## src/rtl/pri_enc_scanner.sv

```systemverilog
// pri_enc_scanner: loads a request vector, then emits the index of each set
// bit, one per accepted handshake, in LSB-first or MSB-first order.
module pri_enc_scanner #(
    parameter int WIDTH     = 8,
    parameter bit MSB_FIRST = 1'b0,
    localparam int IDXW     = $clog2(WIDTH),
    localparam int CNTW     = IDXW + 1
) (
    input  logic             clk,
    input  logic             rst,
    input  logic             en,
    input  logic [WIDTH-1:0] in_vec,
    input  logic             in_valid,
    output logic             in_ready,
    output logic [IDXW-1:0]  out_idx,
    output logic             out_valid,
    input  logic             out_ready,
    output logic             out_last,
    output logic             zero,
    output logic [CNTW-1:0]  served_cnt
);

    typedef enum logic {
        IDLE = 1'b0,
        SCAN = 1'b1
    } state_t;

    state_t           state;
    state_t           state_nxt;
    logic [WIDTH-1:0] pending;
    logic [IDXW-1:0]  enc_idx;
    logic [WIDTH-1:0] enc_sel;
    logic             single;
    logic             load;
    logic             accept;

    // Priority encoder over pending; later loop hits override earlier ones,
    // so the loop walks toward the bit that must win.
    always_comb begin
        enc_idx = '0;
        enc_sel = '0;
        for (int unsigned i = 0; i < WIDTH; i++) begin
            if (MSB_FIRST) begin
                if (pending[i]) begin
                    enc_idx    = IDXW'(i);
                    enc_sel    = '0;
                    enc_sel[i] = 1'b1;
                end
            end else begin
                if (pending[WIDTH-1-i]) begin
                    enc_idx            = IDXW'(WIDTH - 1 - i);
                    enc_sel            = '0;
                    enc_sel[WIDTH-1-i] = 1'b1;
                end
            end
        end
    end

    // Exactly one pending bit left: current index is the final one.
    always_comb begin
        single = (pending != '0) && ((pending & (pending - WIDTH'(1))) == '0);
    end

    // Next-state logic and handshake outputs.
    always_comb begin
        state_nxt = state;
        in_ready  = 1'b0;
        out_valid = 1'b0;
        case (state)
            IDLE: begin
                in_ready = en && !rst;
                if (in_valid && in_ready && (in_vec != '0)) begin
                    state_nxt = SCAN;
                end
            end
            SCAN: begin
                out_valid = en;
                if (out_valid && out_ready && single) begin
                    state_nxt = IDLE;
                end
            end
            default: state_nxt = IDLE;
        endcase
        load     = in_valid && in_ready;
        accept   = out_valid && out_ready;
        out_idx  = out_valid ? enc_idx : '0;
        out_last = out_valid && single;
    end

    // State register.
    always_ff @(posedge clk or posedge rst) begin
        if (rst) begin
            state <= IDLE;
        end else begin
            state <= state_nxt;
        end
    end

    // Pending bits, served count and zero-vector pulse.
    always_ff @(posedge clk or posedge rst) begin
        if (rst) begin
            pending    <= '0;
            served_cnt <= '0;
            zero       <= 1'b0;
        end else begin
            zero <= load && (in_vec == '0);
            if (load) begin
                pending    <= in_vec;
                served_cnt <= '0;
            end else if (accept) begin
                pending    <= pending & ~enc_sel;
                served_cnt <= served_cnt + CNTW'(1);
            end
        end
    end

endmodule

```

## config.mk

```make
export PLATFORM = ihp-sg13g2
export DESIGN_NAME = pri_enc_scanner
export DESIGN_NICKNAME = d
export VERILOG_FILES = /design/src/rtl/pri_enc_scanner.sv
export SDC_FILE = /design/constraint.sdc
export NUM_CORES = 1
export LEC_CHECK = 0
export ABC_AREA = 1
export BUFFER_PORTS_ARGS = -buffer_cell sg13g2_buf_2
export CAP_MARGIN = 40
export CORE_AREA = 20 20 83 86
export CTS_CLUSTER_SIZE = 5
export DETAILED_ROUTE_END_ITERATION = 8
export DIE_AREA = 0 0 103 106
export PLACE_DENSITY = 0.66
export REMOVE_ABC_BUFFERS = 1
export SLEW_MARGIN = 25
export SYNTH_ARGS = -nofsm -noshare
export SYNTH_HDL_FRONTEND = slang
export SYNTH_SLANG_ARGS = --single-unit
export TNS_END_PERCENT = 10
```

## constraint.sdc

```tcl
create_clock -name clk -period 1 [get_ports clk]
set_input_delay 0.2 -clock clk [delete_from_list [all_inputs] [get_ports clk]]
set_output_delay 0.2 -clock clk [all_outputs]
set_load 0.03 [all_outputs]
```

==> results.tsv, run 1 <==
stage	metric	value	unit
floorplan	n_tap_cell	0	
timing	fin_crit	1230	ps
drt	dr.first_iter.drc_count	52	
synthesis	ys.flop_type	dfrbpq_1	
layout	final_cell_area	1970	sq um
drt	drt_wl_total	3190	um
pwr	power_frac_seq	46.9	%
pwr	total_power	2520	uW
drt	drtAntennaViolNets	0	
layout	syn_to_final_growth	34.3	%
synthesis	synth-seq-cells	14	
grt	overflow	0	
synthesis	synth_comb_area_leader	simple AND/OR/NAND/NOR gates	
timing	finalSetupViolations	3	
synthesis	synth_area	1470	sq um
worst_setup_path	r2r_end	state$_DFF_PP0_	
timing	fin_ws	-235	ps
synthesis	synth_largest_area_cell	dfrbpq_1	
layout	drive_gt1_share	33.6	%
pwr	peakVddDrop	13.0	mV
timing	rsz0062_at_grt	yes	
worst_setup_path	cp-end-kind	output pin	
worst_setup_path	arrival	1030	ps
layout	regArea	688	sq um
worst_setup_path	cp_top_family	simple AND/OR/NAND/NOR gates	
timing	worst_pin_slew	203	ps
worst_setup_path	cpMaxStageDelayCell	dfrbpq_1	
flow_run	drv_cap	0	
floorplan	start_util	38.8	%
place	hpwlAfterDp	2640	um
pwr	power.share.switching	35.5	%
drt	drcViolationCount	0	
clocking	htreeDepth	1	
timing	maxSlewHeadroom	91.9	%
clocking	ctsRootBufferMaster	buf_2	
clocking	postCtsSetupBuffers	0	
place	portBuffers	23	
worst_setup_path	cp_max_fo	6	
worst_setup_path	path_cells	nor2_2 > nor2_1 > nor2b_1 > nand3_1 > nor2_2 > and3_1 > buf_8	
timing	fmax	810	MHz
pwr	clockPowerShare	6.8	%
timing	drv_fanout	0	
pwr	powerDensity	1280	nW/um^2
worst_setup_path	max_stage_delay	200	ps
timing	hold_slack	175	ps
synthesis	synth_cells	102	
synthesis	synthDistinctLibCells	20	
drt	drt-pass1-iter-count	4	
drt	wl_per_cell	21.0	um
place	place_area	1880	sq um
synthesis	synthMuxAreaShare	0	%
clocking	clock_latency	170	ps
worst_setup_path	cp-start-kind	flop	
drt	routed-via-count	820	
synthesis	synth_compound_area_share	16.1	%
layout	multi_input_area	722	sq um
timing	slew_violations	0	
worst_setup_path	cp_num_buf_inv	1	
pwr	pwr-share-comb	46.4	%
layout	finalNetCount	167	
floorplan	std_cell_rows	16	
clocking	cts_buffers	3	
timing	finalCritPeriodShare	123	%
synthesis	synth_warnings	1	
timing	fin_setup_tns	-477	ps
grt	grt_pass1_wl	5350	um
floorplan	coreArea	3770	sq um
worst_setup_path	critPathKind	reg -> out	
synthesis	synth_top_area_share	46.8	%
floorplan	die_y	106	um
hold_path	worst_hold_path.num_cells	2	
worst_setup_path	r2r_cells	9	
pwr	p_int	1620	uW
timing	fin_skew	1.27	ps
floorplan	dieWidth	103	um
grt	antenna_found_initial	0	
timing	hold_viol	0	
synthesis	synth-simple-area-share	31.3	%
grt	grt_pass1_vias	900	
hold_path	holdPathEnd	served_cnt[1]$_DFFE_PP0P_	
layout	n_antenna_cell	0	
worst_setup_path	worstPathRequired	800	ps
pwr	switching_power	895	uW
synthesis	synth.avg_cell_area	14.4	sq um
grt	grt_start_max_net_pins	9	
hold_path	hp-start	in_valid	
clocking	ctsLongestPathBuffers	2	
clocking	cts.sinks	14	
clocking	clkTransAtPathRegs	80	ps
place	pre_cts_ws	-30.8	ps
synthesis	synth_xor_area_share	0	%
hold_path	min_path_type	in -> reg	
synthesis	yosys-top-cells-area	dfrbpq_1 47%, nand2_1 10%, o21ai_1 5.6%, a22oi_1 5.2%, nand2_2 4.5%	
floorplan	io_pins	24	
clocking	cts_tree	done	
outcome	status	finished, violations left	
outcome	violations	setup timing	
synthesis	ys_seq_area_share	46.8	%
synthesis	synth_commonest_cells	21 x nand2_1, 14 x dfrbpq_1, 9 x inv_1, 9 x o21ai_1	
place	gp_congestion	0.521	
pwr	p_leak	0.124	uW
worst_setup_path	r2r_slack	30	ps
layout	n_fill_cell	222	
worst_setup_path	critPathMostFrequentCell	nor2_2	
synthesis	yosysMostFrequentCell	nand2_1	
drt	viasPerCell	5.39	
grt	grt.total_usage	4.34	%
floorplan	die_area	10900	sq um
worst_setup_path	r2r_start	pending[0]$_DFFE_PP0P_	
## metrics by stage
stage                     util (%)  instances
after floorplan                  -        102
after global placement        49.9        149
after detailed placement      49.9        149
after CTS                     52.0        152
after global routing          52.2        152
final                         52.2        152
## routing by layer
| metal | wire (um) | up-vias | track usage (%) |
|---|---|---|---|
| Metal1 | - | 460 | - |
| Metal2 | 1790 | 352 | 12.0 |
| Metal3 | 1370 | 8 | 6.22 |
| Metal4 | 32 | 0 | 0 |
| Metal5 | 0 | - | 0 |
## worst max path at each step
| stage | from | to | slack (ps) | depth (start not counted) |
|---|---|---|---|---|
| 2_1_floorplan | pending[1]$_DFFE_PP0P_ | out_last | 40 | 6 |
| 4_1_cts | pending[1]$_DFFE_PP0P_ | out_last | -220 | 7 |
| 3_5_place_dp | pending[4]$_DFFE_PP0P_ | out_last | -30 | 7 |
| 6_report | pending[0]$_DFFE_PP0P_ | out_last | -230 | 7 |
| 3_3_place_gp | pending[4]$_DFFE_PP0P_ | out_last | -30 | 7 |
| 5_1_grt | pending[0]$_DFFE_PP0P_ | out_last | -340 | 7 |
## cells in the final DEF (no fill, tap or decap), types with 3 or more instances in the layout
| cell | synthesis | final |
|---|---|---|
| buf_2 | 0 | 25 |
| dfrbpq_1 | 14 | 13 |
| nand2_2 | 6 | 9 |
| a21oi_1 | 7 | 6 |
| buf_8 | 0 | 4 |
| nor2_1 | 5 | 4 |
| nand3_1 | 5 | 5 |
| nand2_1 | 21 | 18 |
| nor4_1 | 3 | 3 |
| a22oi_1 | 7 | 7 |
| buf_1 | 0 | 21 |
| o21ai_1 | 9 | 9 |
| inv_1 | 9 | 9 |
| nor2_2 | 3 | 4 |
## cell type report
class | count | area share, %
Sequential cell | 14 | 34.9
Multi-Input combinational cell | 75 | 36.7
Inverter | 13 | 4.33
Clock buffer | 3 | 1.38
Timing Repair Buffer | 47 | 22.7
## power by group through the flow
stage | registers [uW] | logic, uW | clock network [uW]
floorplan | 1270 | 574 | 0
finish | 1180 | 1170 | 170
global placement | 1190 | 1080 | 0
CTS | 1180 | 1160 | 177
global route | 1200 | 1310 | 198
detailed placement | 1190 | 1090 | 0
## logic make-up (layout without fill, tap and decap cells)
| logic type | Yosys count | count (layout) |
|---|---|---|
| and+or+nand+nor | 51 | 51 |
| AOI/OAI and AO/OA | 24 | 24 |
| DFF | 14 | 14 |
| buffers and inverters | 13 | 63 |
## sequential cells by signal, summed over array words and instances (netlist names)
register / flops
state: 1
pending: 8
served_cnt: 4
zero: 1
## what timing repair did
| item | in CTS | in global routing |
|---|---|---|
| pin swaps | 6 | 4 |
| endpoints found under the setup margin | 4 | 5 |
| resized for setup | 9 | 2 |
| hold buffers | 0 | 0 |
No activity file was read; power rests on OpenSTA's default activity.
==> inputs of run 2 (changes only) <==
ABC_AREA = unset   (was 1)
HOLD_SLACK_MARGIN = 0.12   (was unset)
PLACE_DENSITY = 0.69   (was 0.66)
==> results.tsv, run 2 <==
stage	metric	value	unit
timing	hold_viol	0	
synthesis	synth_area	1550	sq um
layout	largest_reg_flops	8	
drt	dr.first_iter.drc_count	45	
drt	drcViolationCount	0	
clocking	cts.sinks	14	
outcome	violations	setup timing	
place	hpwlAfterDp	2620	um
grt	grt_start_max_net_pins	9	
layout	syn_to_final_growth	30.6	%
timing	rsz0062_at_grt	yes	
grt	use_metal2	12.1	%
worst_setup_path	arrival	1010	ps
synthesis	synthDistinctLibCells	28	
clocking	cts_buffers	3	
place	pre_cts_ws	-35.4	ps
drt	drt_wl_total	3260	um
layout	drive_gt1_share	31.6	%
clocking	clkTransAtPathRegs	70	ps
timing	slew_violations	0	
floorplan	start_util	41.2	%
synthesis	synth_top_area_share	44.1	%
pwr	p_leak	0.117	uW
grt	antenna_found_initial	0	
floorplan	die_area	10900	sq um
grt	grt_pass1_vias	889	
grt	overflow	0	
hold_path	min_path_type	in -> reg	
floorplan	n_tap_cell	0	
worst_setup_path	max_stage_delay	260	ps
timing	hold_slack	192	ps
pwr	peakVddDrop	8.66	mV
timing	fin_ws	-210	ps
layout	largest-register	pending	
grt	grt_use_metal4	0	%
clocking	ctsRootBufferMaster	buf_2	
grt	grt_use_metal3	6.16	%
drt	drtAntennaViolNets	0	
synthesis	synth_cells	108	
layout	reg.largest.list	pending: 8 flops, served_cnt: 4 flops	
timing	worst_pin_slew	203	ps
grt	grt-busiest-layer	Metal2	
grt	grt_pass1_wl	5240	um
worst_setup_path	path_cells	or4_2 > nor2_2 > a22oi_1 > a21oi_1 > buf_2	
worst_setup_path	critPathKind	reg -> out	
worst_setup_path	cp_max_fo	4	
outcome	status	finished, violations left	
clocking	clock_latency	170	ps
grt	grt.total_usage	4.34	%
drt	drt-pass1-iter-count	4	
flow_run	drv_cap	0	
synthesis	synth.avg_cell_area	14.4	sq um
synthesis	synth_commonest_cells	18 x o21ai_1, 14 x dfrbpq_1, 13 x nor2_1, 11 x nand2_1, 10 x inv_1	
synthesis	synth-seq-cells	14	
place	dpl.cell_count	151	
timing	fin_skew	4.90	ps
layout	n_antenna_cell	0	
layout	final_common_cell	buf_2	
floorplan	coreArea	3770	sq um
worst_setup_path	cpMaxStageDelayCell	or4_2	
timing	fin_setup_tns	-566	ps
synthesis	synth_largest_area_cell	dfrbpq_1	
timing	drv_fanout	0	
synthesis	synth_warnings	1	
clocking	ctsLongestPathBuffers	2	
timing	fmax	826	MHz
worst_setup_path	worstPathRequired	800	ps
worst_setup_path	cp-start-kind	flop	
place	gp_congestion	0.509	
synthesis	yosysMostFrequentCell	o21ai_1	
drt	viasPerCell	5.59	
layout	n_fill_cell	235	
floorplan	dieWidth	103	um
drt	routed-via-count	866	
worst_setup_path	cp-end-kind	output pin	
layout	final_cell_mix	25 x buf_2, 21 x buf_1, 18 x o21ai_1	
layout	fin_cells	155	
pwr	powerDensity	1240	nW/um^2
layout	finalNetCount	170	
drt	wl_per_cell	21.0	um
timing	finalCritPeriodShare	121	%
floorplan	die_y	106	um
synthesis	ys.flop_type	dfrbpq_1	
timing	fin_crit	1210	ps
clocking	cts_tree	done	
floorplan	std_cell_rows	16	
synthesis	yosys-top-cells-area	dfrbpq_1 44%, o21ai_1 11%, nor2_1 6.1%, nand2_1 5.1%, inv_1 3.5%	
timing	maxSlewHeadroom	91.9	%
floorplan	io_pins	24	
clocking	htreeDepth	1	
clocking	cts_hold_buf	0	
timing	finalSetupViolations	5	
synthesis	ys_seq_area_share	44.1	%
place	portBuffers	23	
[run 2: report_power, final]
| part | switching, uW | internal [uW] |
|---|---|---|
| Combinational | 650 | 518 |
| Clock | 99.1 | 60.3 |
| Sequential | 146 | 1050 |
[run 2: path summary, 6_finish.rpt]
| kind | from | endpoint | slack [ps] | cells after the start |
|---|---|---|---|---|
| setup / recovery | pending[3]$_DFFE_PP0P_ | out_last | -210 | 5 |
| hold / removal | in_vec[2] | pending[2]$_DFFE_PP0P_ | 190 | 3 |
| setup reg to reg | pending[3]$_DFFE_PP0P_ | pending[7]$_DFFE_PP0P_ | -10 | 6 |
| hold reg to reg | pending[4]$_DFFE_PP0P_ | pending[4]$_DFFE_PP0P_ | 320 | 2 |
| max in group asynchronous | rst | pending[5]$_DFFE_PP0P_ | 260 | 4 |
| min in group asynchronous | rst | state$_DFF_PP0_ | 460 | 3 |
[run 2: cell families (layout without fill, tap and decap cells)]
kind of cell / count (synthesis) / count (layout) / synth area share (%)
AND/OR/NAND/NOR: 49 / 49 / 28.8
flip-flops: 14 / 14 / 44.1
buffers and inverters: 14 / 61 / 6.65
AO/OA/AOI/OAI: 27 / 27 / 16.7
XOR/XNOR: 4 / 4 / 3.73
[run 2: what timing repair did]
item,4_1_cts,5_1_grt
resized for setup,7,9
endpoints found under the hold margin,0,0
setup buffers,1,0
setup endpoints to repair,6,9
pin swaps,3,3
[run 2: critical path: cells and delay by family, from the launching register on]
kind | cells | cell delay (ps)
AOI/OAI and AO/OA | 2 | 180
buffers and inverters | 1 | 130
DFF | 1 | 210
and+or+nand+nor | 2 | 330
[run 2: cell type report]
type	instances	area, sq um	share of cell area (%)
multi-input combinational	80	795	39.1
sequential	14	697	34.3
timing repair buffer	47	437	21.5
inverter	11	74.4	3.66
clock buffer	3	27.2	1.34
[run 2: through the flow]
stage	util (%)	cell area, sq um	power, uW
6_report	53.8	2030	2530
2_1_floorplan	-	1520	1850
4_1_cts	52.6	1980	2460
3_5_place_dp	51.2	1930	2270
3_3_place_gp	51.2	1930	2230
5_1_grt	53.8	2030	2700
[run 2: per-layer routing]
layer / up-vias / share of wire (%) / wire (um)
Metal5: - / 0 / 0
Metal4: 0 / 0.40 / 13
Metal3: 4 / 40 / 1300
Metal2: 389 / 60 / 1940
Metal1: 473 / - / -
